`config.mk`:
```
export PLATFORM = ihp-sg13g2
export DESIGN_NAME = openip_stream_upsizer_flat
export DESIGN_NICKNAME = d
export VERILOG_FILES = /design/src/rtl/openip_stream_upsizer_if.sv /design/src/rtl/openip_stream_upsizer.sv /design/src/flat_wrapper.sv
export SDC_FILE = /design/constraint.sdc
export NUM_CORES = 1
export LEC_CHECK = 0
export BUFFER_PORTS_ARGS = -buffer_cell sg13g2_buf_4
export CORE_AREA = 20 20 127 130
export CTS_CLUSTER_DIAMETER = 80
export DETAILED_ROUTE_END_ITERATION = 16
export DIE_AREA = 0 0 147 150
export PLACE_DENSITY_LB_ADDON = 0.2
export SETUP_SLACK_MARGIN = 0.05
export SLEW_MARGIN = 20
export SYNTH_ARGS = -nofsm -noshare
export SYNTH_HDL_FRONTEND = slang
export SYNTH_SLANG_ARGS = --single-unit
```
`constraint.sdc`:
```
create_clock -name clk -period 2.6 [get_ports clk]
set_input_delay 0.52 -clock clk [delete_from_list [all_inputs] [get_ports clk]]
set_output_delay 0.52 -clock clk [all_outputs]
set_load 0.005 [all_outputs]
```
`src/rtl/openip_stream_upsizer_if.sv`:
```
// Narrow-in / wide-out stream bundle for openip_stream_upsizer.
interface openip_stream_upsizer_if #(
   parameter int unsigned IN_WIDTH = 8,
   parameter int unsigned RATIO    = 4
);
   logic                        w_valid;
   logic                        w_ready;
   logic [IN_WIDTH-1:0]         w_data;
   logic                        w_last;
   logic                        r_valid;
   logic                        r_ready;
   logic [IN_WIDTH*RATIO-1:0]   r_data;
   logic [RATIO-1:0]            r_keep;
   logic                        r_last;

   // Producer of narrow beats and consumer of wide words.
   modport master (
      output w_valid, w_data, w_last, r_ready,
      input  w_ready, r_valid, r_data, r_keep, r_last
   );

   // The upsizer itself.
   modport slave (
      input  w_valid, w_data, w_last, r_ready,
      output w_ready, r_valid, r_data, r_keep, r_last
   );
endinterface

```
`src/rtl/openip_stream_upsizer.sv`:
```
// Valid/ready width converter: packs RATIO narrow beats into one registered
// wide word, lane 0 first. w_last closes a partial word early with a keep mask.
module openip_stream_upsizer #(
   parameter int unsigned IN_WIDTH = 8,
   parameter int unsigned RATIO    = 4
) (
   input  logic                   clk,
   input  logic                   rstn,
   openip_stream_upsizer_if.slave bus
);
   localparam int unsigned OUT_WIDTH = IN_WIDTH * RATIO;
   localparam int unsigned IDX_W     = (RATIO > 1) ? $clog2(RATIO) : 1;

   typedef enum logic [0:0] {StFill, StFull} state_e;

   state_e                 state_q, state_d;
   logic [IDX_W-1:0]       idx_q, idx_d;
   logic [OUT_WIDTH-1:0]   data_q, data_d;
   logic [RATIO-1:0]       keep_q, keep_d;
   logic                   last_q, last_d;

   logic                   w_ready;
   logic                   accept;
   logic                   consume;
   logic                   last_lane;

   // While a word is held, a new beat may only enter when that word leaves.
   assign w_ready   = (state_q == StFill) ? 1'b1 : bus.r_ready;
   assign accept    = bus.w_valid && w_ready;
   assign consume   = (state_q == StFull) && bus.r_ready;
   assign last_lane = (idx_q == IDX_W'(RATIO - 1));

   assign bus.w_ready = w_ready;
   assign bus.r_valid = (state_q == StFull);
   assign bus.r_data  = data_q;
   assign bus.r_keep  = keep_q;
   assign bus.r_last  = last_q;

   // State and word registers; reset discards any partial word.
   always_ff @(posedge clk or negedge rstn) begin
      if (!rstn) begin
         state_q <= StFill;
         idx_q   <= '0;
         data_q  <= '0;
         keep_q  <= '0;
         last_q  <= 1'b0;
      end else begin
         state_q <= state_d;
         idx_q   <= idx_d;
         data_q  <= data_d;
         keep_q  <= keep_d;
         last_q  <= last_d;
      end
   end

   // Next-state: fill lanes in order, close on the final lane or w_last.
   always_comb begin
      state_d = state_q;
      idx_d   = idx_q;
      data_d  = data_q;
      keep_d  = keep_q;
      last_d  = last_q;
      unique case (state_q)
         StFill: begin
            if (accept) begin
               for (int unsigned k = 0; k < RATIO; k++) begin
                  if (idx_q == IDX_W'(k)) begin
                     data_d[k*IN_WIDTH +: IN_WIDTH] = bus.w_data;
                     keep_d[k]                      = 1'b1;
                  end
               end
               if (last_lane || bus.w_last) begin
                  state_d = StFull;
                  last_d  = bus.w_last;
                  idx_d   = '0;
               end else begin
                  idx_d = idx_q + IDX_W'(1);
               end
            end
         end
         StFull: begin
            if (consume) begin
               state_d = StFill;
               data_d  = '0;
               keep_d  = '0;
               last_d  = 1'b0;
               idx_d   = '0;
               // A beat arriving alongside the consume starts a fresh word,
               // so full-rate streaming sees no bubble.
               if (accept) begin
                  data_d[IN_WIDTH-1:0] = bus.w_data;
                  keep_d[0]            = 1'b1;
                  if ((RATIO == 1) || bus.w_last) begin
                     state_d = StFull;
                     last_d  = bus.w_last;
                  end else begin
                     idx_d = IDX_W'(1);
                  end
               end
            end
         end
         default: state_d = StFill;
      endcase
   end
endmodule

```
`src/flat_wrapper.sv`:
```
// flat-port wrapper written by rule: the top's interface ports become plain ports
module openip_stream_upsizer_flat 
#(
   parameter int unsigned IN_WIDTH = 8,
   parameter int unsigned RATIO    = 4
)
  (clk, rstn, bus_w_valid, bus_w_data, bus_w_last, bus_r_ready, bus_w_ready, bus_r_valid, bus_r_data, bus_r_keep, bus_r_last);
  openip_stream_upsizer_if #(.IN_WIDTH(IN_WIDTH), .RATIO(RATIO)) bus_i ();
  input  logic clk;
  input  logic rstn;
  input wire logic [$bits(bus_i.w_valid)-1:0] bus_w_valid;
  input wire logic [$bits(bus_i.w_data)-1:0] bus_w_data;
  input wire logic [$bits(bus_i.w_last)-1:0] bus_w_last;
  input wire logic [$bits(bus_i.r_ready)-1:0] bus_r_ready;
  output wire logic [$bits(bus_i.w_ready)-1:0] bus_w_ready;
  output wire logic [$bits(bus_i.r_valid)-1:0] bus_r_valid;
  output wire logic [$bits(bus_i.r_data)-1:0] bus_r_data;
  output wire logic [$bits(bus_i.r_keep)-1:0] bus_r_keep;
  output wire logic [$bits(bus_i.r_last)-1:0] bus_r_last;
  assign bus_i.w_valid = bus_w_valid;
  assign bus_i.w_data = bus_w_data;
  assign bus_i.w_last = bus_w_last;
  assign bus_i.r_ready = bus_r_ready;
  assign bus_w_ready = bus_i.w_ready;
  assign bus_r_valid = bus_i.r_valid;
  assign bus_r_data = bus_i.r_data;
  assign bus_r_keep = bus_i.r_keep;
  assign bus_r_last = bus_i.r_last;
  openip_stream_upsizer #(.IN_WIDTH(IN_WIDTH), .RATIO(RATIO)) u_core (.clk(clk), .rstn(rstn), .bus(bus_i));
endmodule
```
==> reports/qor.csv, run 1 <==
metric,value,unit
"top cells by area, synth","dfrbpq_1 59%, mux2_1 13%, and2_1 8.9%, o21ai_1 6.2%, inv_1 2.6%",
cell area power density,341,mW/mm²
XOR/XNOR share of the synthesized area,0,%
Synth Instances,170,
final WL,6.73,mm
HP Start,u_core.bus.r_data[2],
Die X,147,µm
area of the multi-input gates,0.00120,mm²
top sig layer,Metal4,
num rows,28,
routed via count,1323,
LEAKAGE,464,nW
Final setup viols,0,
WL Metal4,15,µm
actual slew at the worst max-slew pin,301,ps
crit path capture type,primary output,
H-tree depth,3,
Global Route Usage Sum,4.44,%
area share of the largest cell type after synthesis,58.5,%
Metal3 WL,3.21,mm
worst-case reg-to-reg path depth,6,
clock share of power,18.0,%
sw power,0.251,mW
Mapped Avg Cell Area,19.7,µm²
vias in the first global route,1468,
Setup WS pre-CTS,1200,ps
"Slowest-stage cell, CP",dfrbpq_1,
# Taps,0,
unrepaired setup endpoints after global routing,no,
commonest cells in the netlist,"40 x dfrbpq_1, 33 x and2_1, 24 x mux2_1",
critical path's top delay family,buffers and inverters,
largest family of logic cells by synthesized area,simple AND/OR/NAND/NOR gates,
Post-Place Cell Area,0.00412,mm²
most instantiated library cell after synthesis,dfrbpq_1,
sequential power share,66.9,%
routed len/inst,28.2,µm
R2R Path Start,u_core.bus.r_valid,
Netlist cell types,21,
first-pass GRT wire length,10.4,mm
Max Root-Sink Buffers,2,
Core ar.,0.0113,mm²
die area,0.0221,mm²
"Arr. time, crit path",990,ps
crit-path max FO,8,
worst hold endpoint,u_core.bus.r_data[2],
final std cells w/o fill,239,
height of the die,150,µm
GRT Residual Overflow,0,
largest net degree at the start of global routing,9,
Fmax,663,MHz
synthesized area,0.00335,mm²
syn_nets,183,
Hold Crit Depth,2,
crit path cell chain,buf_1 -> nor2b_1 -> inv_1 -> buf_4,
CTS resizes,0,
max-slew violations,0,
initial antenna violation count,0,
"FF+latch count, synth",40,
Worst Path Required,2080,ps
Final Net Count,254,
CTS Buf Count,9,
IR Drop Worst-Case VDD,2070,µV
Metal2 WL,3.51,mm
Post-Route Skew,3.74,ps
fillcell total,725,
total iterations of the first detailed-routing run,4,
Finished Core Util,37.7,%
Worst setup SP type,flip-flop,
Post-synth top flop,dfrbpq_1,
I/O pin count,52,
fraction of layout cells with a size suffix above 1,26.4,%
CTS tree,done,
Max-cap violations,0,
CP peak stage delay,220,ps
Hold Worst Slack,302,ps
Clock Pin Slew Worst Setup and Hold Paths,40,ps
register area,0.00196,mm²
outcome,"complete, no violations",
I/O Buffers,51,
total negative slack,0,ps
fin crit share,58.0,%
top cell type by total area after synthesis,dfrbpq_1,
crit path buf inv count,3,
Int Power,1.20,mW
simple-gate share of the synthesized area,13.8,%
fin area,0.00425,mm²
reg-to-reg endpoint,u_core.bus.r_data[28],
initial drt markers,42,
post-synthesis compound-gate area fraction,9.00,%
Placed Instances,230,
Synth-to-Final Area Change,26.9,%
cts hold-fix bufs,0,
Clock Tree Root,buf_4,
crit path kind,flip-flop to primary output,
DPL Wire Length,5.42,mm
post-route antenna net violation count,0,
Final Power,1.45,mW
post-layout minimum cycle time,1510,ps
clk sinks,40,
Sw Ratio,17.3,%
"reg-to-reg slack, setup",1370,ps
post-CTS setup buffers,0,
worst setup margin,1090,ps
Comb pwr share,15.1,%
vias per cell,5.54,
max-fanout violation count,0,
ant diodes,0,
final hold violation count,0,
Ys Warns,1,
initial core utilization,29.7,%
DRC violations left,0,
Worst-Skew Late Latency,230,ps
multiplexer share of the synthesized area,13.0,%
Slew headroom,88.0,%
post-synthesis sequential area ratio,58.5,%
routability congestion estimate,0.521,
Hold Crit Class,flip-flop to flip-flop,
power by group through the flow:
| stage | logic, mW | registers [mW] | clock network, mW |
|---|---|---|---|
| after detailed placement | 0.226 | 0.980 | 0 |
| final | 0.219 | 0.968 | 0.261 |
| after floorplan | 0.0958 | 0.971 | 0 |
| after CTS | 0.227 | 0.970 | 0.273 |
| after global placement | 0.226 | 0.980 | 0 |
| after global routing | 0.244 | 0.975 | 0.294 |
worst max path at each step:
stage / startpoint / end / slack, ps / cells after the start
floorplan: bus_r_ready / bus_w_ready / 1410 / 2
global placement: rstn / u_core.bus.r_data[20] / 1210 / 4
detailed placement: rstn / u_core.bus.r_data[19] / 1200 / 4
CTS: u_core.bus.r_valid / bus_w_ready / 1070 / 4
global route: u_core.bus.r_valid / bus_w_ready / 1000 / 4
finish: u_core.bus.r_valid / bus_w_ready / 1090 / 4
flip-flops by register name, summed over array words and instances (netlist names):
register / flops
u_core.bus.r_data: 32
u_core.bus.r_keep: 4
u_core.idx_q: 2
u_core.bus.r_last: 1
u_core.bus.r_valid: 1
tightest hold or removal path, cell delays in order (launching register included):
cell and delay, ps:
dfrbpq_1 180, inv_1 40, o21ai_1 50
kinds of logic after synthesis:
kind of cell | count (synthesis)
AO/OA/AOI/OAI | 31
multiplexers | 24
AND/OR/NAND/NOR | 50
flip-flops | 40
buffers and inverters | 25
per-layer routing:
layer	vias to the layer above	track usage (%)
Metal3	4	7.42
Metal5	-	0
Metal1	732	-
Metal4	0	0
Metal2	587	10.7
cell type report:
| cell class | instances | area share (%) |
|---|---|---|
| flip-flops and latches | 40 | 46.1 |
| multi-input cells | 105 | 28.2 |
| inverters | 16 | 2.05 |
| clock buffers | 9 | 3.08 |
| repair buffers | 69 | 20.5 |
layout by cell type (no fill, tap or decap):
master / count
a21o_1: 4
a21o_2: 1
a21oi_1: 3
and2_1: 33
buf_1: 18
buf_4: 60
dfrbpq_1: 40
inv_1: 16
mux2_1: 24
nand2_1: 2
nand2b_1: 4
nand3_1: 3
nand3b_1: 1
nand4_1: 1
nor2_1: 1
nor2_2: 1
nor2b_1: 1
nor3_2: 1
o21ai_1: 23
or2_1: 2
(Power assumes the default switching activity.)
==> run 2, diff against run 1 <==
clock period = 1.4 ns   (was 2.6 ns; I/O delays follow)
==> run 2 against run 1 <==
  * Final area rose by 0.26%
  * Cell count did not move
  * Critical endpoint unchanged
  * Die area did not move
  * Worst hold slack got worse by 72 ps
  * Core utilization rose by 0.096 points
  * Flip-flop and latch count did not move
  * First-iteration DRC count rose by 33%
  * Clock-buffer cell count did not move
  * Setup slack got worse by 940 ps
  * Critical path depth did not move
  * Total power rose by 86%
  * Clock skew rose by 1.4 ps
==> reports/qor.csv, run 2 (synthesis gave the netlist of run 1 again) <==
metric,value,unit
CTS Buf Count,9,
fin area,0.00426,mm²
initial drt markers,56,
fin crit share,89.2,%
Worst setup SP type,flip-flop,
crit path capture type,primary output,
Max Root-Sink Buffers,2,
largest net degree at the start of global routing,9,
most frequent cells in the layout,"60 x buf_4, 39 x dfrbpq_1, 33 x and2_1",
routability congestion estimate,0.510,
max-fanout violation count,0,
max reg flops,32,
actual slew at the worst max-slew pin,229,ps
fraction of layout cells with a size suffix above 1,28.9,%
crit-path max FO,8,
CTS tree,done,
IR Drop Worst-Case VDD,3340,µV
Post-Place Cell Area,0.00413,mm²
DPL Wire Length,5.32,mm
crit path kind,flip-flop to primary output,
final hold violation count,0,
I/O Buffers,51,
"commonest non-fill, non-tap cell in the layout",buf_4,
Hold Crit Class,input port to flip-flop,
vias per cell,5.64,
unrepaired setup endpoints after global routing,no,
Worst-Skew Late Latency,230,ps
outcome,"complete, no violations",
Synth-to-Final Area Change,27.2,%
vias in the first global route,1582,
clk sinks,40,
H-tree depth,3,
initial antenna violation count,0,
total negative slack,0,ps
Slew headroom,90.9,%
Final setup viols,0,
I/O pin count,52,
routed len/inst,28.2,µm
Clock Pin Slew Worst Setup and Hold Paths,40,ps
initial core utilization,29.7,%
"Arr. time, crit path",970,ps
total iterations of the first detailed-routing run,4,
Fmax,800,MHz
first-pass GRT wire length,10.6,mm
ant diodes,0,
# Taps,0,
DRC violations left,0,
post-layout minimum cycle time,1250,ps
Global Route Usage Sum,4.50,%
cell area power density,633,mW/mm²
Final Net Count,254,
die area,0.0221,mm²
Die X,147,µm
GRT Residual Overflow,0,
final WL,6.74,mm
Finished Core Util,37.8,%
post-route antenna net violation count,0,
max-slew violations,0,
Post-Route Skew,5.18,ps
Worst Path Required,1120,ps
Max-cap violations,0,
post-CTS setup buffers,0,
height of the die,150,µm
num rows,28,
routed via count,1348,
Clock Tree Root,buf_4,
Core ar.,0.0113,mm²
LEAKAGE,460,nW
run 2: layout make-up:
type                    count  area, µm²
multi-input cells         105       1200
clock buffers               9        131
repair buffers             69        880
inverters                  16       87.1
fillers                   745       7020
flip-flops and latches     40       1960
run 2: what timing repair did:
item                       4_1_cts  5_1_grt
setup endpoints to repair        0        1
gates resized for setup          0        1
hold buffers                     0        0
run 2: through the flow:
stage / hold WS, ps / power [mW] / cells / setup WS [ps]
final: 230 / 2.70 / 239 / 151
after global routing: 224 / 2.81 / 239 / 59.6
after CTS: 221 / 2.73 / 239 / 81.0
after detailed placement: 295 / 2.24 / 230 / 326
after global placement: 295 / 2.24 / 230 / 333
after floorplan: 284 / 1.98 / 170 / 450
run 2: path summary, 6_finish.rpt:
kind	start	to	slack, ps	depth (start not counted)
worst max-delay path	u_core.bus.r_valid	bus_w_ready	150	4
worst min-delay path	bus_w_last	u_core.bus.r_last	230	3
worst max register to register	u_core.bus.r_valid	u_core.bus.r_keep[0]	380	5
worst min register to register	u_core.bus.r_data[2]	u_core.bus.r_data[2]	300	2
max in group asynchronous	rstn	u_core.bus.r_data[16]	760	3
min in group asynchronous	rstn	u_core.bus.r_data[1]	260	1
run 2: worst max-delay path, cell delays in order, from the launching register on:
cell and delay, ps:
dfrbpq_2 240, buf_1 130, nor2b_1 170, inv_1 110, buf_4 100
run 2: power breakdown:
part	switching, mW	internal (mW)	total [mW]
registers	0.0590	1.74	1.80
logic	0.159	0.250	0.409
clock network	0.254	0.235	0.489
total	0.472	2.22	2.70
run 2: routing by layer:
metal	vias to the layer above	GRT usage, %	wire (µm)
Metal4	0	0	20
Metal3	7	8.09	3390
Metal5	-	0	0
Metal2	608	10.1	3340
Metal1	733	-	-
==> run 3, diff against run 2 <==
ABC_AREA = 1   (was not set)
CORE_AREA = 20 20 125 128   (was 20 20 127 130)
DIE_AREA = 0 0 145 148   (was 0 0 147 150)
==> run 3 against run 2 <==
  * Total power increased by 26%
  * Largest cell class unchanged
  * Largest power group unchanged
  * Via count is 12% higher
  * Clock skew shrank 3.7 ps
  * Maximum frequency grew 21%
  * Critical path type is now flip-flop to flip-flop
  * Highest routed layer is now Metal5
  * Area after synthesis fell by 3.8%
  * Critical path depth unchanged
  * Synthesized cell count grew 15%
  * Global-route usage rose by 0.28 points
==> reports/qor.csv, run 3 <==
metric,value,unit
outcome,"complete, no violations",
die area,0.0215,mm²
total negative slack,0,ps
cell area power density,813,mW/mm²
CP peak stage delay,350,ps
final std cells w/o fill,268,
routability congestion estimate,0.525,
Synth Instances,195,
LEAKAGE,426,nW
fin area,0.00418,mm²
largest net degree at the start of global routing,9,
Hold Crit Depth,3,
area share of the largest cell type after synthesis,60.8,%
Final setup viols,0,
total iterations of the first detailed-routing run,4,
CP Depth,4,
final WL,7.11,mm
I/O Buffers,51,
CTS resizes,0,
Core ar.,0.0107,mm²
Max-cap violations,0,
reg-to-reg endpoint,u_core.bus.r_data[16],
Worst Path Required,1510,ps
crit path buf inv count,0,
crit path launch,u_core.bus.r_valid,
synthesized area,0.00322,mm²
post-layout minimum cycle time,1030,ps
Fmax,971,MHz
Worst-Skew Late Latency,230,ps
"FF+latch count, synth",40,
Die X,145,µm
fraction of layout cells with a size suffix above 1,26.1,%
critical path's top delay family,simple AND/OR/NAND/NOR gates,
R2R Path Start,u_core.bus.r_valid,
Metal2 WL,3.50,mm
post-route antenna net violation count,0,
Post-Place Cell Area,0.00405,mm²
commonest cells in the netlist,"84 x nand2_1, 40 x dfrbpq_1, 29 x nand3_1",
Worst setup SP type,flip-flop,
WL Metal4,100,µm
cell mode on critical path,nand3_1,
# Taps,0,
worst setup margin,370,ps
"commonest non-fill, non-tap cell in the layout",nand2_1,
Clock Pin Slew Worst Setup and Hold Paths,40,ps
Setup WS pre-CTS,309,ps
cts hold-fix bufs,0,
fin crit share,73.6,%
crit path cell chain,nor2_1 -> nand3_1 -> nand3_1 -> nand2_1,
final hold violation count,0,
ant diodes,0,
Netlist cell types,16,
GRT Residual Overflow,0,
initial core utilization,30.2,%
worst-case reg-to-reg path depth,4,
CTS Buf Count,9,
crit path capture type,flip-flop,
post-CTS setup buffers,0,
"top cells by area, synth","dfrbpq_1 61%, nand2_1 19%, nand3_1 8.2%, nor2b_1 2.3%, nand2_2 1.4%",
vias per cell,5.65,
"reg-to-reg slack, setup",370,ps
num rows,27,
"Arr. time, crit path",1140,ps
CP endpoint,u_core.bus.r_data[16],
Metal3 WL,3.51,mm
fillcell total,702,
syn_nets,208,
max-fanout violation count,0,
Mapped Avg Cell Area,16.5,µm²
height of the die,148,µm
Slew headroom,85.1,%
initial antenna violation count,0,
unrepaired setup endpoints after global routing,no,
Post-synth top flop,dfrbpq_1,
crit path kind,flip-flop to flip-flop,
actual slew at the worst max-slew pin,374,ps
Clock Tree Root,buf_4,
"Slowest-stage cell, CP",nand3_1,
most instantiated library cell after synthesis,nand2_1,
CTS tree,done,
crit-path max FO,8,
vias in the first global route,1644,
initial drt markers,64,
Max Root-Sink Buffers,2,
Post-Route Skew,1.44,ps
Global Route Usage Sum,4.77,%
Synth-to-Final Area Change,29.8,%
Ys Warns,1,
max-slew violations,0,
Placed Instances,259,
DPL Wire Length,5.60,mm
routed len/inst,26.5,µm
max reg flops,32,
I/O pin count,52,
routed via count,1513,
Hold Crit Class,input port to flip-flop,
clk sinks,40,
DRC violations left,0,
top cell type by total area after synthesis,dfrbpq_1,
IR Drop Worst-Case VDD,6060,µV
first-pass GRT wire length,11.0,mm
H-tree depth,3,
Final Net Count,283,
most frequent cells in the layout,"84 x nand2_1, 60 x buf_4, 40 x dfrbpq_1",
post-synthesis sequential area ratio,60.8,%
run 3: how the worst min path moves through the flow:
| stage | startpoint | end | slack (ps) |
|---|---|---|---|
| 2_1_floorplan | u_core.bus.r_data[10] | u_core.bus.r_data[10] | 280 |
| 4_1_cts | bus_w_data[7] | u_core.bus.r_data[23] | 220 |
| 3_3_place_gp | u_core.bus.r_data[23] | u_core.bus.r_data[23] | 290 |
| 3_5_place_dp | u_core.bus.r_data[8] | u_core.bus.r_data[8] | 290 |
| 6_report | bus_w_data[3] | u_core.bus.r_data[11] | 230 |
| 5_1_grt | bus_w_data[7] | u_core.bus.r_data[15] | 220 |
run 3: layer usage:
layer	share of wire [%]	GRT usage, %	vias up
Metal1	-	-	807
Metal2	49	11.4	682
Metal3	49	8.11	22
Metal4	1.4	0	2
Metal5	0.042	0	-
run 3: area by class of cell:
class	instances	area (µm²)	share of cell area (%)
repair buffers	69	871	20.8
multi-input cells	141	1160	27.7
flip-flops and latches	40	1960	46.9
inverters	9	61.7	1.48
clock buffers	9	131	3.13
run 3: stage by stage:
stage,util [%],total power [mW],hold slack (ps)
after floorplan,-,2.41,278
after global placement,37.9,2.97,287
after detailed placement,37.9,2.97,287
after CTS,39.1,3.46,224
after global routing,39.1,3.59,224
final,39.1,3.40,233
run 3: tightest hold or removal path, stage by stage:
cell	delay [ps]
buf_4	70
nand2_1	40
nand2_1	40
run 3: cell families (layout without fill, tap and decap cells):
family	after synthesis	count (layout)	share of synthesized area, %
AOI/OAI and AO/OA	11	11	3.44
buffers and inverters	14	87	3.21
and+or+nand+nor	130	130	32.5
DFF	40	40	60.8
run 3: where the power goes:
part           switching [mW]  internal (mW)
logic                   0.321          0.446
clock network           0.246          0.235
registers               0.141           2.01
total                   0.708           2.69
